The PDK used here is IHP SG13G2 with a modified .lib file: the timing, capacitance and power values were changed, while the .lef, .gds and wire RC files are unchanged. All results below are for the modified .lib, and differ from what the original PDK gives.

## src/rtl/video_timing_gen.sv

```systemverilog
// Raster timing generator: pixel/line counters, frame-boundary config latch with
// validation, and delayed de/hsync/vsync strobes aligned to downstream pixel latency.
module video_timing_gen #(
  parameter int unsigned BIT_WIDTH  = 12,
  parameter int unsigned BIT_HEIGHT = 11,
  parameter int unsigned PIPE_LAT   = 2,
  parameter logic        SYNC_POL   = 1'b1
) (
  input  logic                  rtio_clk,
  input  logic                  rtio_resetn,
  input  logic                  en,
  input  logic [BIT_WIDTH-1:0]  h_active,
  input  logic [BIT_WIDTH-1:0]  h_fp,
  input  logic [BIT_WIDTH-1:0]  h_sync,
  input  logic [BIT_WIDTH-1:0]  h_bp,
  input  logic [BIT_HEIGHT-1:0] v_active,
  input  logic [BIT_HEIGHT-1:0] v_fp,
  input  logic [BIT_HEIGHT-1:0] v_sync,
  input  logic [BIT_HEIGHT-1:0] v_bp,
  output logic [BIT_WIDTH-1:0]  cx,
  output logic [BIT_HEIGHT-1:0] cy,
  output logic [BIT_WIDTH-1:0]  frame_width,
  output logic [BIT_HEIGHT-1:0] frame_height,
  output logic [BIT_WIDTH-1:0]  screen_width,
  output logic [BIT_HEIGHT-1:0] screen_height,
  output logic                  de,
  output logic                  hsync,
  output logic                  vsync,
  output logic                  frame_start,
  output logic                  cfg_err
);

  localparam logic [BIT_WIDTH+1:0]  HMax    = {2'b00, {BIT_WIDTH{1'b1}}};
  localparam logic [BIT_HEIGHT+1:0] VMax    = {2'b00, {BIT_HEIGHT{1'b1}}};
  localparam logic [BIT_WIDTH-1:0]  HActRst = BIT_WIDTH'(1920);
  localparam logic [BIT_WIDTH-1:0]  HSsRst  = BIT_WIDTH'(2008);
  localparam logic [BIT_WIDTH-1:0]  HSeRst  = BIT_WIDTH'(2052);
  localparam logic [BIT_WIDTH-1:0]  HTotRst = BIT_WIDTH'(2200);
  localparam logic [BIT_HEIGHT-1:0] VActRst = BIT_HEIGHT'(1080);
  localparam logic [BIT_HEIGHT-1:0] VSsRst  = BIT_HEIGHT'(1084);
  localparam logic [BIT_HEIGHT-1:0] VSeRst  = BIT_HEIGHT'(1089);
  localparam logic [BIT_HEIGHT-1:0] VTotRst = BIT_HEIGHT'(1125);

  typedef enum logic [0:0] {StIdle, StRun} state_e;

  state_e                state_q, state_d;
  logic [BIT_WIDTH-1:0]  cx_q, cx_d;
  logic [BIT_HEIGHT-1:0] cy_q, cy_d;
  // Latched config kept as thresholds: active end, sync start, sync end, total.
  logic [BIT_WIDTH-1:0]  h_act_q, h_act_d, h_ss_q, h_ss_d, h_se_q, h_se_d, h_tot_q, h_tot_d;
  logic [BIT_HEIGHT-1:0] v_act_q, v_act_d, v_ss_q, v_ss_d, v_se_q, v_se_d, v_tot_q, v_tot_d;
  logic                  cfg_err_q, cfg_err_d;

  logic [BIT_WIDTH+1:0]  h_sum;
  logic [BIT_HEIGHT+1:0] v_sum;
  logic                  cfg_ok, latch, h_last, v_last, run;

  assign h_sum = {2'b00, h_active} + {2'b00, h_fp} + {2'b00, h_sync} + {2'b00, h_bp};
  assign v_sum = {2'b00, v_active} + {2'b00, v_fp} + {2'b00, v_sync} + {2'b00, v_bp};
  assign cfg_ok = (h_active != '0) && (h_fp != '0) && (h_sync != '0) && (h_bp != '0) &&
                  (v_active != '0) && (v_fp != '0) && (v_sync != '0) && (v_bp != '0) &&
                  (h_sum <= HMax) && (v_sum <= VMax);

  assign h_last = (cx_q == h_tot_q - BIT_WIDTH'(1));
  assign v_last = (cy_q == v_tot_q - BIT_HEIGHT'(1));
  assign run    = (state_q == StRun);

  always_comb begin
    state_d   = state_q;
    cx_d      = cx_q;
    cy_d      = cy_q;
    h_act_d   = h_act_q;
    h_ss_d    = h_ss_q;
    h_se_d    = h_se_q;
    h_tot_d   = h_tot_q;
    v_act_d   = v_act_q;
    v_ss_d    = v_ss_q;
    v_se_d    = v_se_q;
    v_tot_d   = v_tot_q;
    cfg_err_d = cfg_err_q;
    latch     = 1'b0;
    unique case (state_q)
      StIdle: begin
        cx_d = '0;
        cy_d = '0;
        if (en) begin
          state_d = StRun;
          latch   = 1'b1;
        end
      end
      StRun: begin
        if (h_last) begin
          cx_d = '0;
          if (v_last) begin
            cy_d  = '0;
            latch = 1'b1;
            // en is only honoured at the frame boundary, so short dips are ignored.
            if (!en) state_d = StIdle;
          end else begin
            cy_d = cy_q + BIT_HEIGHT'(1);
          end
        end else begin
          cx_d = cx_q + BIT_WIDTH'(1);
        end
      end
      default: state_d = StIdle;
    endcase
    if (latch) begin
      if (cfg_ok) begin
        h_act_d   = h_active;
        h_ss_d    = h_active + h_fp;
        h_se_d    = h_active + h_fp + h_sync;
        h_tot_d   = h_sum[BIT_WIDTH-1:0];
        v_act_d   = v_active;
        v_ss_d    = v_active + v_fp;
        v_se_d    = v_active + v_fp + v_sync;
        v_tot_d   = v_sum[BIT_HEIGHT-1:0];
        cfg_err_d = 1'b0;
      end else begin
        cfg_err_d = 1'b1;
      end
    end
  end

  always_ff @(posedge rtio_clk) begin
    if (!rtio_resetn) begin
      state_q   <= StIdle;
      cx_q      <= '0;
      cy_q      <= '0;
      h_act_q   <= HActRst;
      h_ss_q    <= HSsRst;
      h_se_q    <= HSeRst;
      h_tot_q   <= HTotRst;
      v_act_q   <= VActRst;
      v_ss_q    <= VSsRst;
      v_se_q    <= VSeRst;
      v_tot_q   <= VTotRst;
      cfg_err_q <= 1'b0;
    end else begin
      state_q   <= state_d;
      cx_q      <= cx_d;
      cy_q      <= cy_d;
      h_act_q   <= h_act_d;
      h_ss_q    <= h_ss_d;
      h_se_q    <= h_se_d;
      h_tot_q   <= h_tot_d;
      v_act_q   <= v_act_d;
      v_ss_q    <= v_ss_d;
      v_se_q    <= v_se_d;
      v_tot_q   <= v_tot_d;
      cfg_err_q <= cfg_err_d;
    end
  end

  logic [2:0] raw, dly;
  assign raw[2] = run && (cx_q < h_act_q) && (cy_q < v_act_q);
  assign raw[1] = run && (cx_q >= h_ss_q) && (cx_q < h_se_q);
  assign raw[0] = run && (cy_q >= v_ss_q) && (cy_q < v_se_q);

  // Pipeline carries active-high flags; polarity is applied at the output.
  if (PIPE_LAT == 0) begin : g_nopipe
    assign dly = raw;
  end else begin : g_pipe
    logic [2:0] pipe_q [PIPE_LAT];
    always_ff @(posedge rtio_clk) begin
      if (!rtio_resetn) begin
        for (int i = 0; i < int'(PIPE_LAT); i++) pipe_q[i] <= '0;
      end else begin
        pipe_q[0] <= raw;
        for (int i = 1; i < int'(PIPE_LAT); i++) pipe_q[i] <= pipe_q[i-1];
      end
    end
    assign dly = pipe_q[PIPE_LAT-1];
  end

  assign cx            = cx_q;
  assign cy            = cy_q;
  assign frame_width   = h_tot_q;
  assign frame_height  = v_tot_q;
  assign screen_width  = h_act_q;
  assign screen_height = v_act_q;
  assign de            = dly[2];
  assign hsync         = dly[1] ? SYNC_POL : ~SYNC_POL;
  assign vsync         = dly[0] ? SYNC_POL : ~SYNC_POL;
  assign frame_start   = run && (cx_q == '0) && (cy_q == '0);
  assign cfg_err       = cfg_err_q;

endmodule

```

## config.mk

```make
export PLATFORM = ihp-sg13g2
export DESIGN_NAME = video_timing_gen
export DESIGN_NICKNAME = d
export VERILOG_FILES = /design/src/rtl/video_timing_gen.sv
export SDC_FILE = /design/constraint.sdc
export NUM_CORES = 1
export LEC_CHECK = 0
export BUFFER_PORTS_ARGS = -buffer_cell sg13g2_buf_2
export CAP_MARGIN = 20
export CORE_MARGIN = 18
export CORE_UTILIZATION = 50
export DETAILED_ROUTE_END_ITERATION = 16
export LIB_FILES = /design/modified/sg13g2_stdcell_typ_1p20V_25C.lib
export PLACE_DENSITY = 0.7
export SYNTH_ARGS = -nofsm -noshare
export SYNTH_HDL_FRONTEND = slang
export SYNTH_SLANG_ARGS = --single-unit
```

## constraint.sdc

```tcl
create_clock -name rtio_clk -period 3.82 [get_ports rtio_clk]
set_input_delay 0.191 -clock rtio_clk [delete_from_list [all_inputs] [get_ports rtio_clk]]
set_output_delay 0.191 -clock rtio_clk [all_outputs]
set_load 0.05 [all_outputs]
```

## ihp-sg13g2_excerpts/config.mk

```make
# Excerpt of ihp-sg13g2/config.mk
# A value set with ?= is a default, which the design's own settings replace.
export DONT_USE_CELLS += \
sg13g2_lgcp_1 \
sg13g2_sighold \
sg13g2_slgcp_1 \
sg13g2_dfrbp_2
export MIN_ROUTING_LAYER    ?= Metal2
export MAX_ROUTING_LAYER    ?= Metal5
```

## ihp-sg13g2_excerpts/tech.lef

```lef
# Excerpt of ihp-sg13g2/lef/sg13g2_tech.lef
LAYER Metal1
  TYPE ROUTING ;
  DIRECTION HORIZONTAL ;
  PITCH 0.42 ;
  WIDTH 0.16 ;
END Metal1
LAYER Metal2
  TYPE ROUTING ;
  DIRECTION VERTICAL ;
  PITCH 0.48 ;
  WIDTH 0.20 ;
END Metal2
LAYER Metal3
  TYPE ROUTING ;
  DIRECTION HORIZONTAL ;
  PITCH 0.42 ;
  WIDTH 0.20 ;
END Metal3
LAYER Metal4
  TYPE ROUTING ;
  DIRECTION VERTICAL ;
  PITCH 0.48 ;
  WIDTH 0.20 ;
END Metal4
LAYER Metal5
  TYPE ROUTING ;
  DIRECTION HORIZONTAL ;
  PITCH 0.42 ;
  WIDTH 0.20 ;
END Metal5
# Excerpt of ihp-sg13g2/lef/sg13g2_stdcell.lef
SITE CoreSite
  CLASS CORE ;
  SIZE 0.48 BY 3.78 ;
END CoreSite
```

## ihp-sg13g2_excerpts/setRC.tcl

```tcl
# Excerpt of ihp-sg13g2/setRC.tcl
# Resistance in kohm and capacitance in pF, per um of wire. Final timing uses extracted values instead.
set_layer_rc -layer Metal2 -resistance 2.53519E-03 -capacitance 1.69121E-04
set_layer_rc -layer Metal3 -resistance 1.54329E-03 -capacitance 1.82832E-04
set_layer_rc -layer Metal4 -resistance 6.31424E-04 -capacitance 1.66454E-04
set_layer_rc -layer Metal5 -resistance 6.84051E-04 -capacitance 8.57431E-05
set_wire_rc -signal -resistance 2.07259E-03 -capacitance 1.73072E-04
set_wire_rc -clock -resistance 2.48603E-03 -capacitance 1.44812E-04
```

## ihp-sg13g2_excerpts/modified/cells.lib

```liberty
/* modified .lib (not the original values) */
/* Excerpt of the modified library that the flow read. Cells: for some kinds of gate, the type with
   the most total area after synthesis of the first run. Some cells of the worst setup path after
   synthesis of the first run are included. Some of that path's arcs have their delay table, with
   only the index points near the path's slews and loads. Of an arc's conditions, only those that
   set its delay on the path are kept. The other tables are samples, cut to their first index
   points. Other cells, attributes and tables are omitted. */
/* /design/modified/sg13g2_stdcell_typ_1p20V_25C.lib (modified) */
library (sg13g2_stdcell_typ_1p20V_25C) {
  delay_model : table_lookup;
  capacitive_load_unit (1,pf);
  leakage_power_unit : "1pW";
  time_unit : "1ns";
  voltage_unit : "1V";
  input_threshold_pct_fall : 50;
  input_threshold_pct_rise : 50;
  nom_voltage : 1.2;
  output_threshold_pct_fall : 50;
  output_threshold_pct_rise : 50;
  slew_lower_threshold_pct_fall : 20;
  slew_lower_threshold_pct_rise : 20;
  slew_upper_threshold_pct_fall : 80;
  slew_upper_threshold_pct_rise : 80;
  power_lut_template (POWER_7x7ds1) {
    variable_1 : input_transition_time;
    variable_2 : total_output_net_capacitance;
  }
  lu_table_template (TIMING_DELAY_7x7ds1) {
    variable_1 : input_net_transition;
    variable_2 : total_output_net_capacitance;
  }
  power_lut_template (passive_POWER_7x1ds1) {
    variable_1 : input_transition_time;
  }
  cell (sg13g2_a21o_1) {
    area : 12.7008;
    pin (X) {
      direction : "output";
      function : "((A1*A2)+B1)";
      timing () {
        related_pin : "A2";
        timing_sense : positive_unate;
        timing_type : combinational;
        when : "!B1";
        cell_rise (TIMING_DELAY_7x7ds1) {
          index_1 ("0.0186, 0.0966, 0.174");
          index_2 ("0.001, 0.0234");
          values ( \
            "0.107557, 0.197203", \
            "0.149747, 0.239931", \
            "0.180557, 0.272132" \
          );
        }
      }
    }
    pin (A1) {
      direction : "input";
      capacitance : 0.00304369;
      rise_capacitance : 0.00303518;
      fall_capacitance : 0.00305221;
    }
    pin (A2) {
      direction : "input";
      capacitance : 0.00314422;
      rise_capacitance : 0.00319356;
      fall_capacitance : 0.00309487;
    }
    pin (B1) {
      direction : "input";
      capacitance : 0.00294743;
      rise_capacitance : 0.00301948;
      fall_capacitance : 0.00287539;
    }
  }
  cell (sg13g2_a21oi_1) {
    area : 9.072;
    cell_leakage_power : 88.1473;
    pin (Y) {
      direction : "output";
      function : "!((A1*A2)+B1)";
    }
    pin (A1) {
      direction : "input";
      capacitance : 0.00337559;
      rise_capacitance : 0.00334423;
      fall_capacitance : 0.00340695;
    }
    pin (A2) {
      direction : "input";
      capacitance : 0.00341543;
      rise_capacitance : 0.00346732;
      fall_capacitance : 0.00336354;
    }
    pin (B1) {
      direction : "input";
      capacitance : 0.00322368;
      rise_capacitance : 0.00330266;
      fall_capacitance : 0.00314472;
    }
  }
  cell (sg13g2_and2_1) {
    area : 9.072;
    cell_leakage_power : 105.96;
    pin (X) {
      direction : "output";
      function : "(A*B)";
      timing () {
        related_pin : "A";
        timing_sense : positive_unate;
        timing_type : combinational;
        cell_rise (TIMING_DELAY_7x7ds1) {
          index_1 ("0.3294, 0.6408, 1.263");
          index_2 ("0.001, 0.0234, 0.039");
          values ( \
            "0.167402, 0.249723, 0.298564", \
            "0.211988, 0.302443, 0.351165", \
            "0.271914, 0.377341, 0.42654" \
          );
        }
      }
    }
    pin (A) {
      direction : "input";
      capacitance : 0.00333075;
      rise_capacitance : 0.00333312;
      fall_capacitance : 0.00332837;
    }
    pin (B) {
      direction : "input";
      capacitance : 0.00332232;
      rise_capacitance : 0.00339224;
      fall_capacitance : 0.00325239;
    }
  }
  cell (sg13g2_buf_1) {
    area : 7.2576;
    cell_leakage_power : 153.341;
    pin (X) {
      direction : "output";
      function : "A";
      timing () {
        related_pin : "A";
        timing_sense : positive_unate;
        timing_type : combinational;
        cell_fall (TIMING_DELAY_7x7ds1) {
          index_1 ("0.0186, 0.0966, 0.174");
          index_2 ("0.001, 0.0234, 0.039, 0.0648");
          values ( \
            "0.0469015, 0.096023, 0.127069, 0.17815", \
            "0.0760784, 0.126501, 0.157606, 0.208727", \
            "0.0938247, 0.145483, 0.176685, 0.227942" \
          );
        }
      }
    }
    pin (A) {
      direction : "input";
      capacitance : 0.00310084;
      rise_capacitance : 0.00314104;
      fall_capacitance : 0.00306065;
    }
  }
  cell (sg13g2_dfrbpq_1) {
    area : 48.9888;
    cell_leakage_power : 643.25;
    pin (Q) {
      direction : "output";
      function : "IQ";
      timing () {
        related_pin : "CLK";
        timing_sense : non_unate;
        timing_type : rising_edge;
        cell_fall (TIMING_DELAY_7x7ds1) {
          index_1 ("0.0186, 0.0966");
          index_2 ("0.039, 0.0648");
          values ( \
            "0.209609, 0.258739", \
            "0.242179, 0.291283" \
          );
        }
      }
    }
    pin (CLK) {
      direction : "input";
      capacitance : 0.0034621;
      rise_capacitance : 0.00371169;
      fall_capacitance : 0.00317091;
      internal_power () {
        rise_power (passive_POWER_7x1ds1) {
          index_1 ("0.0186, 0.0966");
          values ( \
            "0.0129248, 0.0124728" \
          );
        }
      }
    }
    pin (D) {
      direction : "input";
      capacitance : 0.00177452;
      rise_capacitance : 0.00176191;
      fall_capacitance : 0.00178715;
    }
    pin (RESET_B) {
      direction : "input";
      capacitance : 0.00635832;
      rise_capacitance : 0.00637074;
      fall_capacitance : 0.00634798;
    }
    ff (IQ,IQN) {
      clear : "RESET_B'";
      clocked_on : "CLK";
      next_state : "D";
    }
  }
  cell (sg13g2_inv_1) {
    area : 5.4432;
    cell_leakage_power : 54.8128;
    pin (Y) {
      direction : "output";
      function : "!(A)";
      timing () {
        related_pin : "A";
        timing_sense : negative_unate;
        timing_type : combinational;
        cell_rise (TIMING_DELAY_7x7ds1) {
          index_1 ("0.0186, 0.0966, 0.174");
          index_2 ("0.001, 0.0234, 0.039");
          values ( \
            "0.0250889, 0.103574, 0.156327", \
            "0.0485967, 0.155402, 0.210257", \
            "0.0603403, 0.196457, 0.257709" \
          );
        }
      }
    }
    pin (A) {
      direction : "input";
      capacitance : 0.00335492;
      rise_capacitance : 0.00341546;
      fall_capacitance : 0.00329438;
    }
  }
  cell (sg13g2_mux2_1) {
    area : 18.144;
    cell_leakage_power : 204.461;
    pin (X) {
      direction : "output";
      function : "(!S*A0)+(S*A1)";
      timing () {
        related_pin : "A0";
        timing_sense : positive_unate;
        timing_type : combinational;
        cell_rise (TIMING_DELAY_7x7ds1) {
          index_1 ("0.0186, 0.0966, 0.174");
          index_2 ("0.001, 0.0234");
          values ( \
            "0.0816506, 0.154637", \
            "0.118354, 0.191684", \
            "0.14333, 0.217583" \
          );
        }
      }
    }
    pin (A0) {
      direction : "input";
      capacitance : 0.00261372;
      rise_capacitance : 0.00265363;
      fall_capacitance : 0.0025738;
    }
    pin (A1) {
      direction : "input";
      capacitance : 0.00271153;
      rise_capacitance : 0.00275129;
      fall_capacitance : 0.00267178;
    }
    pin (S) {
      direction : "input";
      capacitance : 0.00474729;
      rise_capacitance : 0.00479079;
      fall_capacitance : 0.00470379;
    }
  }
  cell (sg13g2_nand2_1) {
    area : 7.2576;
    cell_leakage_power : 97.4947;
    pin (Y) {
      direction : "output";
      function : "!(A*B)";
      timing () {
        related_pin : "B";
        timing_sense : negative_unate;
        timing_type : combinational;
        cell_rise (TIMING_DELAY_7x7ds1) {
          index_1 ("0.0186, 0.0966");
          index_2 ("0.001, 0.0234");
          values ( \
            "0.0338932, 0.115503", \
            "0.0668628, 0.170845" \
          );
        }
      }
    }
    pin (A) {
      direction : "input";
      capacitance : 0.0034054;
      rise_capacitance : 0.00345462;
      fall_capacitance : 0.00335618;
    }
    pin (B) {
      direction : "input";
      capacitance : 0.00351418;
      rise_capacitance : 0.00365332;
      fall_capacitance : 0.00337504;
    }
  }
  cell (sg13g2_nor2_1) {
    area : 7.2576;
    cell_leakage_power : 58.0465;
    pin (Y) {
      direction : "output";
      function : "!(A+B)";
      internal_power () {
        related_pin : "B";
        rise_power (POWER_7x7ds1) {
          index_1 ("0.0186, 0.0966, 0.174");
          index_2 ("0.001, 0.0234, 0.039");
          values ( \
            "0.00311319, 0.00369548, 0.00369898", \
            "0.00299693, 0.00334247, 0.00339197", \
            "0.00321169, 0.00331164, 0.00333818" \
          );
        }
      }
    }
    pin (A) {
      direction : "input";
      capacitance : 0.00307109;
      rise_capacitance : 0.0030423;
      fall_capacitance : 0.00309987;
    }
    pin (B) {
      direction : "input";
      capacitance : 0.00294825;
      rise_capacitance : 0.0030227;
      fall_capacitance : 0.00287379;
    }
  }
  cell (sg13g2_nor4_1) {
    area : 10.8864;
    pin (Y) {
      direction : "output";
      function : "!(A+B+C+D)";
      timing () {
        related_pin : "C";
        timing_sense : negative_unate;
        timing_type : combinational;
        cell_rise (TIMING_DELAY_7x7ds1) {
          index_1 ("0.0186, 0.0966, 0.174");
          index_2 ("0.001, 0.0234");
          values ( \
            "0.108371, 0.404648", \
            "0.134938, 0.43333", \
            "0.153787, 0.460503" \
          );
        }
      }
    }
    pin (A) {
      direction : "input";
      capacitance : 0.00301662;
      rise_capacitance : 0.00298192;
      fall_capacitance : 0.0030513;
    }
    pin (B) {
      direction : "input";
      capacitance : 0.00303303;
      rise_capacitance : 0.00302381;
      fall_capacitance : 0.00304224;
    }
    pin (C) {
      direction : "input";
      capacitance : 0.00300205;
      rise_capacitance : 0.00301603;
      fall_capacitance : 0.00298806;
    }
    pin (D) {
      direction : "input";
      capacitance : 0.00286092;
      rise_capacitance : 0.0029537;
      fall_capacitance : 0.00276814;
    }
  }
  cell (sg13g2_o21ai_1) {
    area : 9.072;
    cell_leakage_power : 92.4472;
    pin (Y) {
      direction : "output";
      function : "!((A1+A2)*B1)";
      timing () {
        related_pin : "A1";
        timing_sense : negative_unate;
        timing_type : combinational;
        cell_rise (TIMING_DELAY_7x7ds1) {
          index_1 ("0.0186, 0.0966, 0.174");
          index_2 ("0.001, 0.0234");
          values ( \
            "0.0588205, 0.196792", \
            "0.0839065, 0.225308", \
            "0.100218, 0.249713" \
          );
        }
      }
    }
    pin (A1) {
      direction : "input";
      capacitance : 0.00411329;
      rise_capacitance : 0.0042263;
      fall_capacitance : 0.00400028;
    }
    pin (A2) {
      direction : "input";
      capacitance : 0.00407553;
      rise_capacitance : 0.0043036;
      fall_capacitance : 0.00384747;
    }
    pin (B1) {
      direction : "input";
      capacitance : 0.00391575;
      rise_capacitance : 0.00402554;
      fall_capacitance : 0.00380596;
    }
  }
  cell (sg13g2_or2_1) {
    area : 9.072;
    cell_leakage_power : 95.3628;
    pin (X) {
      direction : "output";
      function : "(A+B)";
    }
    pin (A) {
      direction : "input";
      capacitance : 0.00237;
      rise_capacitance : 0.00236093;
      fall_capacitance : 0.00237906;
    }
    pin (B) {
      direction : "input";
      capacitance : 0.00220524;
      rise_capacitance : 0.002255;
      fall_capacitance : 0.00215546;
    }
  }
  cell (sg13g2_or4_1) {
    area : 14.5152;
    pin (X) {
      direction : "output";
      function : "(A+B+C+D)";
      timing () {
        related_pin : "A";
        timing_sense : positive_unate;
        timing_type : combinational;
        cell_fall (TIMING_DELAY_7x7ds1) {
          index_1 ("0.0186, 0.0966, 0.174");
          index_2 ("0.001, 0.0234");
          values ( \
            "0.193778, 0.284224", \
            "0.22101, 0.311434", \
            "0.240655, 0.33173" \
          );
        }
      }
    }
    pin (A) {
      direction : "input";
      capacitance : 0.00248434;
      rise_capacitance : 0.00249698;
      fall_capacitance : 0.00247169;
    }
    pin (B) {
      direction : "input";
      capacitance : 0.00239726;
      rise_capacitance : 0.00243096;
      fall_capacitance : 0.00236358;
    }
    pin (C) {
      direction : "input";
      capacitance : 0.00236581;
      rise_capacitance : 0.00241476;
      fall_capacitance : 0.00231688;
    }
    pin (D) {
      direction : "input";
      capacitance : 0.002287;
      rise_capacitance : 0.00238711;
      fall_capacitance : 0.00218689;
    }
  }
  cell (sg13g2_tiehi) {
    area : 7.2576;
    cell_leakage_power : 65.034;
    pin (L_HI) {
      direction : "output";
      function : "1";
    }
  }
  cell (sg13g2_xnor2_1) {
    area : 14.5152;
    cell_leakage_power : 161.657;
    pin (Y) {
      direction : "output";
      function : "!(A^B)";
      timing () {
        related_pin : "B";
        timing_sense : positive_unate;
        timing_type : combinational;
        when : "A";
        cell_rise (TIMING_DELAY_7x7ds1) {
          index_1 ("0.0186, 0.0966");
          index_2 ("0.001, 0.0234");
          values ( \
            "0.0837284, 0.165922", \
            "0.123407, 0.207454" \
          );
        }
      }
      internal_power () {
        related_pin : "B";
        rise_power (POWER_7x7ds1) {
          index_1 ("0.0186, 0.0966, 0.174");
          index_2 ("0.001, 0.0234");
          values ( \
            "0.00986378, 0.00982278", \
            "0.00944566, 0.00964115", \
            "0.00945258, 0.00965843" \
          );
        }
      }
    }
    pin (A) {
      direction : "input";
      capacitance : 0.00522826;
      rise_capacitance : 0.00525913;
      fall_capacitance : 0.0051974;
    }
    pin (B) {
      direction : "input";
      capacitance : 0.00473213;
      rise_capacitance : 0.00475194;
      fall_capacitance : 0.00471232;
    }
  }
}
```

Results with the modified .lib:
# After elaboration in Yosys (flattened, before gate mapping)
# Memories as Yosys holds them, arrays and structs flattened.
# Cells that the tools add are included.
[op_classes]
add_sub_neg = 14
n_lt_le_gt_ge = 8
bitwise_logic = 3
muxes = 19
n_reduce_logical = 28
eq_ne = 3
[op_table]
columns = ["operator", "count"]
rows = [
  ["nonzero test 12 bit", 4],
  ["nonzero test 11 bit", 4],
  ["adder 12 bit", 2],
  ["less-than comparator 12 bit", 2],
  ["one-hot mux 12 bit (2 select lines)", 1],
  ["adder 11 bit", 2],
  ["less-than comparator 11 bit", 2],
  ["two-way mux 11 bit", 2],
  ["one-hot mux 11 bit (2 select lines)", 1],
  ["logical AND 1 bit", 17],
  ["adder 13 x 12 -> 14 bit", 1],
  ["adder 14 x 12 -> 14 bit", 1],
  ["less-or-equal comparator 14 x 12 -> 1 bit, second input constant", 1],
  ["adder 12 x 11 -> 13 bit", 1],
  ["adder 12 x 12 -> 13 bit", 1],
  ["adder 13 x 11 -> 13 bit", 1],
  ["less-or-equal comparator 13 x 11 -> 1 bit, second input constant", 1],
  ["adder 11 x 11 -> 12 bit", 1],
  ["adder 12 x 1 -> 12 bit, second input constant", 1],
  ["equality test 12 bit", 1],
  ["greater-or-equal comparator 12 bit", 1],
  ["logical NOT 12 bit", 1],
  ["two-way mux 12 bit", 1],
  ["subtractor 12 x 1 -> 12 bit, second input constant", 1],
  ["12 further kinds", 24],
]
[totals]
elab_cells = 88
ramBits = 6
reg_bits = 117
memories = 1
output_inout_bits = 74
[memory_table]
columns = ["name", "depth", "word_bits", "rd", "rd_clocked_by_memory_dff", "write_ports", "line", "source"]
rows = [
  ["g_pipe.pipe_q", 2, 3, 2, 0, 2, "164", "logic [2:0] pipe_q [PIPE_LAT];"],
]

# Longest topological paths before layout
# Gate-level depths: netlist of the first run.
[depth]
depth_word = 11
ltp_mapped = 21
ltp_nobuf = 15

# Least setup slack after synthesis of the first run
# OpenSTA, ideal clock, no wires.
[synth_timing]
path_kind = "reg-to-reg"
from = "register h_tot_q[1] (netlist: frame_width[1])"
to = "register cy_q[10] (netlist: cy[10])"
required_time_ns = 3.712
synth_period_minus_slack_ns = 3.239
path_slack_ns = 0.581
arrival_time_ns = 3.131
path_stages_with_launch = 19
cell_sequence = "dfrbpq_1 > buf_1 > or4_1 > buf_1 > nor4_1 > and2_1 > xnor2_1 > a21o_1 > a22oi_1 > or4_1 > buf_1 > nand2_1 > nand3_1 > nor2_1 > nand3_1 > nor3_1 > nand4_1 > xor2_1 > nor2_1"
[synth_via]
elab_chain_len = 3
[synth_lines]
columns = ["item", "line", "source"]
rows = [
  ["from (decl)", "50", "logic [BIT_WIDTH-1:0] h_act_q, h_act_d, h_ss_q, h_ss_d, h_se_q, h_se_d, h_tot_q, h_tot_d;"],
  ["from (signal assigned)", "133", "h_tot_q <= HTotRst;"],
  ["from (signal assigned)", "146", "h_tot_q <= h_tot_d;"],
  ["subtractor 12 x 1 -> 12 bit", "64", "assign h_last = (cx_q == h_tot_q - BIT_WIDTH'(1));"],
  ["equality test 12 bit", "64", ""],
  ["inequality test 2 x 1 -> 1 bit (no source line)", "--", ""],
  ["to (signal assigned)", "142", "cy_q <= cy_d;"],
  ["to (decl)", "48", "logic [BIT_HEIGHT-1:0] cy_q, cy_d;"],
]
# No other way between the ends.
# A chain may end at the register's enable or synchronous reset.

# Worst setup path in the final report of the first run
[layout_timing]
from = "register h_tot_q[3] (netlist: frame_width[3])"
to = "register v_tot_q[8] (netlist: frame_height[8])"
[layout_via]
elab_chain_len = 5
[layout_lines]
columns = ["item", "line", "source"]
rows = [
  ["subtractor 12 x 1 -> 12 bit", "64", ""],
  ["equality test 12 bit", "64", ""],
  ["two-way mux 1 bit", "92", "if (h_last) begin"],
  ["one-hot mux 1 bit (2 select lines)", "82", "unique case (state_q)"],
  ["AND reduction 2 bit (no source line)", "--", ""],
  ["to (signal assigned)", "137", "v_tot_q <= VTotRst;"],
  ["to (signal assigned)", "150", "v_tot_q <= v_tot_d;"],
  ["to (decl)", "51", "logic [BIT_HEIGHT-1:0] v_act_q, v_act_d, v_ss_q, v_ss_d, v_se_q, v_se_d, v_tot_q, v_tot_d;"],
]
# No other way between the ends.

# Cells and area after synthesis of the first run, for the excerpt's cell types
[synth_cells_by_type]
columns = ["cell", "count", "area_um2"]
rows = [
  ["dfrbpq_1", 123, 6025.6],
  ["xnor2_1", 161, 2336.9],
  ["nor2_1", 179, 1299.1],
  ["a21oi_1", 127, 1152.1],
  ["o21ai_1", 123, 1115.9],
  ["buf_1", 142, 1030.6],
  ["nand2_1", 138, 1001.5],
  ["mux2_1", 33, 598.8],
  ["and2_1", 58, 526.2],
  ["nor4_1", 48, 522.5],
  ["inv_1", 82, 446.3],
  ["a21o_1", 22, 279.4],
  ["or2_1", 29, 263.1],
  ["or4_1", 6, 87.1],
  ["tiehi", 1, 7.3],
  ["types not in the excerpt (20)", 419, 4814.4],
  ["all cells", 1691, 21506.8],
]

# Slew, load and delay along the worst setup path after synthesis of the first run
# OpenSTA, ideal clock, no wires.
[synth_path_start]
path_kind = "reg-to-reg"
launch_clock_arrival_ns = 0.0000
[synth_arcs]
columns = ["cell", "arc", "edges", "input_slew_ns", "load_pF", "cell_delay_ns", "out_arrival_ns"]
rows = [
  ["dfrbpq_1", "CLK -> Q", "rise -> fall", 0.0000, 0.0531, 0.2286, 0.2286],
  ["buf_1", "A -> X", "fall -> fall", 0.1436, 0.0242, 0.1397, 0.3684],
  ["or4_1", "B -> X", "fall -> fall", 0.0744, 0.0031, 0.2166, 0.5850],
  ["buf_1", "A -> X", "fall -> fall", 0.0455, 0.0164, 0.0911, 0.6761],
  ["nor4_1", "C -> Y", "fall -> rise", 0.0533, 0.0148, 0.3028, 0.9789],
  ["and2_1", "A -> X", "rise -> rise", 0.3410, 0.0112, 0.2067, 1.1856],
  ["xnor2_1", "B -> Y", "rise -> rise", 0.0745, 0.0032, 0.1204, 1.3060],
  ["a21o_1", "A2 -> X", "rise -> rise", 0.0843, 0.0035, 0.1533, 1.4592],
  ["a22oi_1", "A2 -> Y", "rise -> fall", 0.0456, 0.0025, 0.0828, 1.5420],
  ["or4_1", "A -> X", "fall -> fall", 0.0759, 0.0031, 0.2221, 1.7642],
  ["buf_1", "A -> X", "fall -> fall", 0.0441, 0.0122, 0.0811, 1.8452],
  ["nand2_1", "B -> Y", "fall -> rise", 0.0422, 0.0101, 0.0796, 1.9249],
  ["nand3_1", "C -> Y", "rise -> fall", 0.0739, 0.0076, 0.1489, 2.0738],
  ["nor2_1", "B -> Y", "fall -> rise", 0.1310, 0.0121, 0.1554, 2.2292],
  ["nand3_1", "C -> Y", "rise -> fall", 0.1455, 0.0104, 0.1990, 2.4282],
  ["nor3_1", "C -> Y", "fall -> rise", 0.1553, 0.0158, 0.2604, 2.6886],
  ["nand4_1", "D -> Y", "rise -> fall", 0.2686, 0.0047, 0.2236, 2.9121],
  ["xor2_1", "B -> X", "fall -> fall", 0.1340, 0.0029, 0.1571, 3.0692],
  ["nor2_1", "B -> Y", "fall -> rise", 0.0718, 0.0018, 0.0620, 3.1312],
]
[synth_capture]
arrival_time_ns = 3.1312
required_time_ns = 3.7123
path_slack_ns = 0.5811

Results with the modified .lib:
==> out/qor.txt, run 1 <==
status: finished with violations
failing checks: fanout limit
Final Net Count: 2,064
CTS buffer count: 49
VDD IR-drop max: 4660 uV
largest net degree at the start of global routing: 17
insertion delay to the later sink of the worst-skew pair: 360 ps
initial antenna violation count: 0
crit path DAT: 3690 ps
setup TNS: 0 ps
Cell variety after synth: 35
Remaining DRCs: 0
Buffers on Ports: 168
Setup Crit Path Kind: register to register
commonest non-fill, non-tap cell in the layout: nor2_1
commonest cells after routing, fill and taps aside: 179 x nor2_1, 178 x buf_2, 161 x xnor2_1
number of synthesized register bits: 123
Psw: 0.00131 W
clock sinks: 123
Main synth FF type: dfrbpq_1
DRT Wirelength: 51,000 um
Fill cells: 2,428
worst reg2reg setup slack: 370 ps
sequential cell area: 6030 sq um
hold violation count in the final report: 0
reg2reg start: frame_width[3]$_SDFFE_PN1P_
Critical Path RT: 4060 ps
worst slew pin tran: 427 ps
Mapped Cells: 1,691
share of post-route cells with drive strength above 1: 0.121
TritonCTS clock tree: done
normalized max-slew margin: 0.830
grt ovf: 0
worst hold slack: 32.6 ps
global-route wire length before repair: 77,900 um
Worst Setup End Kind: register
routed wl Metal3: 24,900 um
FP Rows: 54
Reg2Reg Depth: 17
max_cap viols: 0
Seq pwr share: 0.387
core area: 42,200 sq um
GRT Total Usage: 0.112
Die W: 243 um
Worst R2R End: frame_height[8]$_SDFFE_PN0P_
Metal2 WL: 24,200 um
min-delay worst type: input pin to register
power after layout: 0.00530 W
Clock transition at path regs: 20 ps
CP startpoint kind: register
Critical Path End: frame_height[8]$_SDFFE_PN0P_
Starting Density: 0.509
drt first pass iters: 5
RSZ-0062 raised after global routing: no
tap cells: 0
multi-input logic area: 13,500 sq um
per-cell routed wire length: 25.8 um
final core occ: 0.586
Slew Limit Fails: 0
Die Ht: 243 um
clock skew: 7.95 ps
vias in the first global route: 11,700
synth warn: 1
Top Ports: 169
routability cong.: 0.536
syn_area_per_cell: 12.7 sq um
via count: 11,700
root buf cell: buf_8
CP Max Fanout: 8
Internal Power: 0.00399 W
max-fanout violation count: 1
CTS max path bufs: 3
sequential area share after synthesis: 0.280
area growth from synthesis to layout: 15.1%
final worst path period share: 0.904
switching part of the total: 0.247
power per cell area: 214 nW/um^2
CTS H-tree lvls: 5
CP startpoint: frame_width[3]$_SDFFE_PN1P_
Mapped Area: 21,500 sq um
DP HPWL: 42,300 um
Metal4 wire len: 1860 um
die area: 59,200 sq um
# setup viols final: 0
Comb pwr share: 0.231
LEAKAGE: 1340 nW
ant diodes: 0
fin crit period: 3450 ps
DR iter-0 viols: 867
vias per inst: 5.93
Peak Freq: 0.290 GHz
post-CTS setup buffers: 0
power share of the clock group: 0.382
post-route ant nets: 0
## kinds of logic (layout without fill, tap and decap cells)
logic type                count (synthesis)  in the layout  synth area share
and+or+nand+nor                         741            741             0.300
AOI/OAI and AO/OA                       335            335             0.156
buffers and inverters                   244            403            0.0908
xor gates and xnor gates                214            214             0.144
DFF                                     123            123             0.280
muxes                                    33             33            0.0278
other                                     1            123          0.000337
## routing by layer
layer / track usage / up-vias / share of wire
Metal5: 0 / - / 0
Metal4: 0.00369 / 0 / 0.036
Metal3: 0.197 / 283 / 0.49
Metal2: 0.255 / 5219 / 0.47
Metal1: - / 6191 / -
## how the worst min path moves through the flow
| stage | from | end | cells past startpoint |
|---|---|---|---|
| after floorplan | g_pipe.pipe_q[0][0]$_SDFF_PN0_ | g_pipe.pipe_q[0][3]$_SDFF_PN0_ | 1 |
| after global placement | g_pipe.pipe_q[0][2]$_SDFF_PN0_ | g_pipe.pipe_q[0][5]$_SDFF_PN0_ | 1 |
| after detailed placement | g_pipe.pipe_q[0][2]$_SDFF_PN0_ | g_pipe.pipe_q[0][5]$_SDFF_PN0_ | 1 |
| after CTS | en | run$_SDFF_PN0_ | 3 |
| after global routing | en | run$_SDFF_PN0_ | 3 |
| final | en | run$_SDFF_PN0_ | 3 |
## timing repair
item	4_1_cts	5_1_grt
hold buffers	1	0
gates resized for setup	0	0
hold endpoints to repair	2	0
setup endpoints to repair	0	0
## registers in the layout (all words and copies together) (netlist names)
name,flops
cx,12
v_ss_q,11
run,1
h_se_q,12
v_se_q,11
screen_width,12
frame_width,12
frame_height,11
cfg_err,1
h_ss_q,12
screen_height,11
cy,11
g_pipe.pipe_q,6
## per-stage QoR
step | cell area (sq um) | setup slack [ps] | cells
after CTS | 24800 | 417 | 1972
final | 24800 | 368 | 1972
after detailed placement | 23200 | 201 | 1917
after global routing | 24800 | 91.7 | 1972
after global placement | 23200 | 292 | 1917
after floorplan | 22400 | 581 | 1813
## worst max-delay path, stage by stage, from the launching register on
cell,delay (ps)
dfrbpq_1,190
or4_1,280
nor4_1,400
and2_1,230
xnor2_1,130
a21o_1,170
a22oi_1,90
or4_1,300
nor4_1,150
nor2_1,110
a21oi_1,270
nand3_1,150
nand3b_1,230
buf_4,130
buf_2,100
buf_1,130
nor2b_1,110
nor3_1,140
## synthesized netlist by cell type (8+ instances only)
library cell / number / area (sq um)
a21o_1: 22 / 279
a21oi_1: 127 / 1150
a221oi_1: 34 / 494
a22oi_1: 28 / 304
and2_1: 58 / 526
and3_1: 10 / 127
buf_1: 142 / 1030
buf_8: 17 / 401
dfrbpq_1: 123 / 6030
inv_1: 82 / 446
mux2_1: 33 / 599
nand2_1: 138 / 1000
nand2b_1: 67 / 608
nand3_1: 65 / 590
nand3b_1: 14 / 178
nand4_1: 15 / 163
nor2_1: 179 / 1300
nor2b_1: 53 / 481
nor3_1: 43 / 390
nor4_1: 48 / 523
o21ai_1: 123 / 1120
or2_1: 29 / 263
or3_1: 8 / 102
xnor2_1: 161 / 2340
xor2_1: 53 / 769
## power by group through the flow
stage          combinational [W]  sequential (W)  clock (W)
2_1_floorplan           0.000948         0.00208          0
3_3_place_gp             0.00120         0.00206          0
3_5_place_dp             0.00122         0.00206          0
4_1_cts                  0.00122         0.00205    0.00203
5_1_grt                  0.00134         0.00205    0.00209
6_report                 0.00122         0.00205    0.00202
## final cells by class
type | count | area share
Timing Repair Buffer | 267 | 0.0935
Multi-Input combinational cell | 1323 | 0.546
Clock buffer | 54 | 0.0626
Inverter | 82 | 0.0180
Tie cell | 123 | 0.0361
Sequential cell | 123 | 0.243
Power figures use the tool's default switching activity.
==> run 2: changes to the inputs <==
CELL_PAD_IN_SITES_DETAIL_PLACEMENT = 0   (was not set)
CELL_PAD_IN_SITES_GLOBAL_PLACEMENT = 2   (was not set)
CORE_UTILIZATION = 37   (was 50)
PLACE_DENSITY = not set   (was 0.7)
PLACE_DENSITY_LB_ADDON = 0.1   (was not set)
Results with the modified .lib:
==> out/qor.txt, run 2 (synthesis gave the netlist of run 1 again) <==
status: finished with violations
failing checks: fanout limit
Metal3 usage: 0.178 (-0.0186)
power share of the clock group: 0.380 (-0.002)
power after layout: 0.00532 W (+0.40%)
DRT Wirelength: 55,200 um (+8.2%)
Die Ht: 277 um (+14%)
share of post-route cells with drive strength above 1: 0.124 (+0.00336)
post-route ant nets: 0 (unchanged)
Seq pwr share: 0.385 (-0.002)
CP startpoint kind: register
Remaining DRCs: 0 (unchanged)
worst slew pin tran: 422 ps (-4.68 ps)
Critical Path Max Stage Delay: 340 ps (-60 ps)
Buffers on Ports: 168 (unchanged)
worst-path cell chain: or4_1 -> nor4_2 -> and2_1 -> xnor2_1 -> a21o_1 -> a22oi_1 -> or4_1 -> nand2_1 -> nand3_1 -> nor2_1 -> nand3_1 -> nor3_1 -> nand4_1 -> xor2_1 -> nor2_1
tap cells: 0 (unchanged)
Slew Limit Fails: 0 (unchanged)
Critical Path Slowest Stage Cell: nor3_1
TritonCTS clock tree: done
commonest cells after routing, fill and taps aside: 183 x buf_2, 179 x nor2_1, 161 x xnor2_1
Comb pwr share: 0.234 (+0.003)
Critical Path RT: 4080 ps (+20 ps)
final worst path period share: 0.904 (about the same)
Worst R2R End: cy[10]$_SDFFE_PN0P_
GRT Total Usage: 0.0940 (-0.0184)
DR iter-0 viols: 540 (-38%)
Setup Crit Path Kind: register to register
die area: 76,800 sq um (+30%)
# placed instances: 1,926 (+0.47%)
max_cap viols: 0 (unchanged)
commonest non-fill, non-tap cell in the layout: buf_2
crit path DAT: 3720 ps (+30 ps)
Worst Setup End Kind: register
per-cell routed wire length: 27.8 um (+7.6%)
ant diodes: 0 (unchanged)
CP Max Fanout: 8 (unchanged)
largest net degree at the start of global routing: 17 (unchanged)
normalized max-slew margin: 0.832 (+0.00187)
Final Net Count: 2,075 (+0.53%)
final core occ: 0.435 (-0.151)
Die W: 277 um (+14%)
sequential cell area: 6030 sq um (unchanged)
vias in the first global route: 12,000 (+2.3%)
grt ovf: 0 (unchanged)
Reg2Reg Depth: 15 (-2)
insertion delay to the later sink of the worst-skew pair: 370 ps (about the same)
Top Ports: 169 (unchanged)
area growth from synthesis to layout: 15.7%
# setup viols final: 0 (unchanged)
hold violation count in the final report: 0 (unchanged)
power per cell area: 214 nW/um^2 (-0.16%)
switching part of the total: 0.249 (+0.00180)
min-delay worst type: input pin to register
CTS H-tree lvls: 5 (unchanged)
via count: 11,500 (-1.3%)
core area: 57,300 sq um (+36%)
initial antenna violation count: 0 (unchanged)
multi-input logic area: 13,500 sq um (+0.12%)
Starting Density: 0.376 (-0.134)
clock skew: 7.76 ps (-0.185 ps)
most used routing layer: Metal2
vias per inst: 5.82 (-1.9%)
Psw: 0.00132 W (+1.1%)
root buf cell: buf_8
Hold EP: g_pipe.pipe_q[0][5]$_SDFF_PN0_
fin crit period: 3450 ps (+2.26 ps)
DP HPWL: 46,800 um (+11%)
CTS buffer count: 49 (unchanged)
routability cong.: 0.520 (-2.9%)
reg2reg start: frame_width[1]$_SDFFE_PN0P_
Hold Crit Start: rtio_resetn
Final Non-Filler Cells: 1,983 (+0.56%)
worst hold slack: 35.9 ps (+3.31 ps)
global-route wire length before repair: 83,200 um (+6.9%)
global-route track usage on Metal2: 0.198 (-0.0566)
Clock transition at path regs: 30 ps (about the same)
CTS max path bufs: 3 (unchanged)
Hold Path Depth: 2 (-1)
LEAKAGE: 2350 nW (+75%)
cell area after layout: 24,900 sq um (+0.56%)
Fill cells: 3,742 (+54%)
clock sinks: 123 (unchanged)
worst reg2reg setup slack: 370 ps (about the same)
VDD IR-drop max: 5790 uV (+24%)
drt first pass iters: 5 (unchanged)
max-fanout violation count: 1 (unchanged)
RSZ-0062 raised after global routing: no
Internal Power: 0.00399 W (+0.14%)
Metal4 usage: 0.000732 (-0.00296)
DP Area: 23,300 sq um (+0.50%)
FP Rows: 63 (+17%)
Peak Freq: 0.289 GHz (about the same)
## run 2: power groups by stage
stage | sequential, W | clock [W] | combinational, W
global route | 0.00205 | 0.00211 | 0.00139
detailed placement | 0.00206 | 0 | 0.00126
CTS | 0.00205 | 0.00204 | 0.00126
finish | 0.00205 | 0.00202 | 0.00125
global placement | 0.00206 | 0 | 0.00125
floorplan | 0.00208 | 0 | 0.000948
## run 2: through the flow
stage | setup slack [ps] | TNS (ps)
after floorplan | 581 | 0
after global placement | 35.4 | 0
after detailed placement | -77.8 | -252
after CTS | 56.9 | 0
after global routing | 1.77 | 0
final | 365 | 0
## run 2: critical path: cells and delay by family, from the launching register on
family / cells / cell delay (ps)
flops: 1 / 220
simple gates: 11 / 2570
compound gates: 2 / 260
xor+xnor: 2 / 300
## run 2: final cells by class
cell class / count / share of cell area
inverters: 82 / 0.0179
repair buffers: 278 / 0.0979
multi-input cells: 1323 / 0.544
clock buffers: 54 / 0.0623
flip-flops and latches: 123 / 0.242
tie cells: 123 / 0.0359
## run 2: metal layers
layer / vias up / wire, um / part of all wire
Metal4: 0 / 811 / 0.015
Metal2: 5200 / 25600 / 0.46
Metal3: 128 / 28800 / 0.52
Metal1: 6211 / - / -
Metal5: - / 0 / 0
## run 2: worst max path at each step
stage / start / cells past startpoint / endpoint
2_1_floorplan: frame_width[1]$_SDFFE_PN0P_ / 18 / cy[10]$_SDFFE_PN0P_
4_1_cts: frame_width[1]$_SDFFE_PN0P_ / 18 / frame_height[9]$_SDFFE_PN0P_
5_1_grt: frame_height[1]$_SDFFE_PN0P_ / 19 / frame_height[9]$_SDFFE_PN0P_
6_report: frame_width[1]$_SDFFE_PN0P_ / 15 / cy[10]$_SDFFE_PN0P_
3_3_place_gp: frame_width[1]$_SDFFE_PN0P_ / 16 / frame_height[0]$_SDFFE_PN1P_
3_5_place_dp: frame_width[1]$_SDFFE_PN0P_ / 18 / frame_height[9]$_SDFFE_PN0P_
## run 2: repair_timing
item	4_1_cts	5_1_grt
endpoints found under the hold margin	0	0
setup buffers	0	3
pin swaps	0	0
hold buffers	0	0
endpoints found under the setup margin	11	87
resized for setup	1	1
==> run 3: changes to the inputs <==
clock period = 3.4 ns   (was 3.82 ns; I/O delays follow)
Results with the modified .lib:
==> out/qor.txt, run 3 (synthesis gave the netlist of run 1 again) <==
status: finished with violations
failing checks: fanout limit
routability cong.: 0.520 (about the same)
via count: 11,500 (-0.30%)
Psw: 0.00151 W (+14%)
VDD IR-drop max: 4540 uV (-21%)
slack of the critical path: 303 ps (-62.9 ps)
core area: 57,300 sq um (unchanged)
Clock transition at path regs: 20 ps (about the same)
largest net degree at the start of global routing: 17 (unchanged)
worst slew pin tran: 398 ps (-24.0 ps)
Final Net Count: 2,127 (+2.5%)
commonest cells after routing, fill and taps aside: 187 x buf_2, 179 x nor2_1, 161 x xnor2_1
setup TNS: 0 ps (unchanged)
Top Ports: 169 (unchanged)
insertion delay to the later sink of the worst-skew pair: 380 ps (about the same)
RSZ-0062 raised after global routing: no
Critical Path Max Stage Delay: 290 ps (-50 ps)
Comb pwr share: 0.243 (+0.009)
Remaining DRCs: 0 (unchanged)
LEAKAGE: 2320 nW (-1.4%)
initial antenna violation count: 0 (unchanged)
final worst path period share: 0.911 (+0.00668)
grt ovf: 0 (unchanged)
global-route wire length before repair: 82,800 um (-0.47%)
Setup Crit Path Kind: register to register
Buffers on Ports: 168 (unchanged)
fin crit period: 3100 ps (-357 ps)
cell family with most CP delay: simple AND/OR/NAND/NOR gates
Metal4 wire len: 767 um (-5.4%)
sequential cell area: 6030 sq um (unchanged)
Fill cells: 3,727 (-0.40%)
multi-input logic area: 13,600 sq um (+0.47%)
commonest non-fill, non-tap cell in the layout: buf_2
TritonCTS clock tree: done
Internal Power: 0.00453 W (+13%)
Die Ht: 277 um (unchanged)
power after layout: 0.00604 W (+14%)
CP Max Fanout: 8 (unchanged)
tap cells: 0 (unchanged)
max_cap viols: 0 (unchanged)
vias in the first global route: 12,000 (-0.033%)
root buf cell: buf_8
GRT Total Usage: 0.0940 (about the same)
worst hold slack: 118 ps (+82.4 ps)
vias per inst: 5.65 (-2.9%)
hold violation count in the final report: 0 (unchanged)
Starting Density: 0.376 (unchanged)
CTS max path bufs: 3 (unchanged)
share of post-route cells with drive strength above 1: 0.131 (+0.00715)
CP startpoint kind: register
post-route ant nets: 0 (unchanged)
CTS H-tree lvls: 5 (unchanged)
crit path DAT: 3350 ps (-370 ps)
DRT Wirelength: 55,100 um (about the same)
pre-CTS WS: -593 ps (-515 ps)
# setup viols final: 0 (unchanged)
clock skew: 13.5 ps (+5.76 ps)
ant diodes: 0 (unchanged)
worst-path cell chain: or4_1 -> nor4_2 -> and2_2 -> xnor2_1 -> a21o_1 -> a22oi_1 -> or4_1 -> nor4_2 -> nor2_1 -> a21oi_1 -> buf_2 -> nand3_1 -> nand3b_1 -> buf_8 -> buf_8 -> buf_4 -> buf_1 -> nand3b_1 -> a21oi_1
DR iter-0 viols: 544 (+0.74%)
Critical Path RT: 3650 ps (-430 ps)
FP Rows: 63 (unchanged)
Peak Freq: 0.323 GHz (+12%)
area growth from synthesis to layout: 18.5%
worst reg2reg setup slack: 300 ps (-60 ps)
drt first pass iters: 5 (unchanged)
routed wl Metal3: 28,600 um (-0.68%)
Critical Path Slowest Stage Cell: or4_1
Worst Setup End Kind: register
Slew Limit Fails: 0 (unchanged)
Die W: 277 um (unchanged)
switching part of the total: 0.250 (+0.00132)
power per cell area: 237 nW/um^2 (+11%)
Metal2 WL: 25,800 um (+0.81%)
CP Buf/Inv Count: 5 (+5)
max-fanout violation count: 1 (unchanged)
min-delay worst type: input pin to register
per-cell routed wire length: 27.1 um (-2.6%)
Max Used Layer: Metal4
DP HPWL: 46,600 um (-0.40%)
CTS buffer count: 49 (unchanged)
normalized max-slew margin: 0.841 (+0.00955)
die area: 76,800 sq um (unchanged)
Seq pwr share: 0.381 (-0.004)
power share of the clock group: 0.376 (-0.004)
clock sinks: 123 (unchanged)
[run 3: cell count changes in the layout (fill, tap and decap cells not counted), moves of 2 or more]
cell	before	now
buf_8	38	44
buf_4	2	5
nor4_1	47	43
buf_2	183	187
buf_1	93	129
nor3_2	1	3
nor3_1	43	41
nor4_2	2	6
dlygate4sd3_1	0	3
[run 3: worst reg2reg max path, stage by stage, from the launching register on]
cell	delay, ps
dfrbpq_1	150
or4_1	290
nor4_2	160
and2_2	190
xnor2_1	120
a21o_1	160
a22oi_1	90
or4_1	290
nor4_2	150
nor2_1	110
a21oi_1	110
buf_2	140
nand3_1	140
nand3b_1	250
buf_8	130
buf_8	80
buf_4	90
buf_1	70
nand3b_1	130
a21oi_1	110
[run 3: path summary, 6_finish.rpt]
path | endpoint | cells past startpoint | startpoint
max reg2reg | v_ss_q[1]$_SDFFE_PN0P_ | 19 | frame_width[0]$_SDFFE_PN0P_
min | screen_height[4]$_SDFFE_PN1P_ | 3 | v_active[4]
max | v_ss_q[1]$_SDFFE_PN0P_ | 19 | frame_width[0]$_SDFFE_PN0P_
min reg2reg | g_pipe.pipe_q[0][4]$_SDFF_PN0_ | 1 | g_pipe.pipe_q[0][1]$_SDFF_PN0_
[run 3: cell type report]
cell class / count / share of cell area
multi-input combinational: 1323 / 0.534
clock buffer: 54 / 0.0608
timing repair buffer: 330 / 0.116
tie: 123 / 0.0350
inverter: 82 / 0.0175
sequential: 123 / 0.236
[run 3: repair_timing]
item,4_1_cts,5_1_grt
setup endpoints to repair,34,86
pin swaps,2,9
resized for setup,9,4
setup buffers,4,5
hold buffers,2,1
hold endpoints to repair,1,3
[run 3: per-stage QoR]
| step | cells | utilization | instance area, sq um |
|---|---|---|---|
| after global placement | 1968 | 0.414 | 23700 |
| after global routing | 2035 | 0.445 | 25500 |
| final | 2035 | 0.445 | 25500 |
| after detailed placement | 1970 | 0.414 | 23700 |
| after CTS | 2030 | 0.444 | 25400 |
| after floorplan | 1813 | - | 22400 |
[run 3: power by group through the flow]
stage / logic [W] / clock network, W / registers [W]
after CTS: 0.00147 / 0.00230 / 0.00230
final: 0.00147 / 0.00227 / 0.00230
after global placement: 0.00145 / 0 / 0.00232
after floorplan: 0.00107 / 0 / 0.00233
after global routing: 0.00163 / 0.00237 / 0.00230
after detailed placement: 0.00146 / 0 / 0.00232
[run 3: per-layer routing]
layer   GRT usage  up-vias
Metal5          0        -
Metal4          0        0
Metal3      0.177      147
Metal2      0.201     5040
Metal1          -     6317
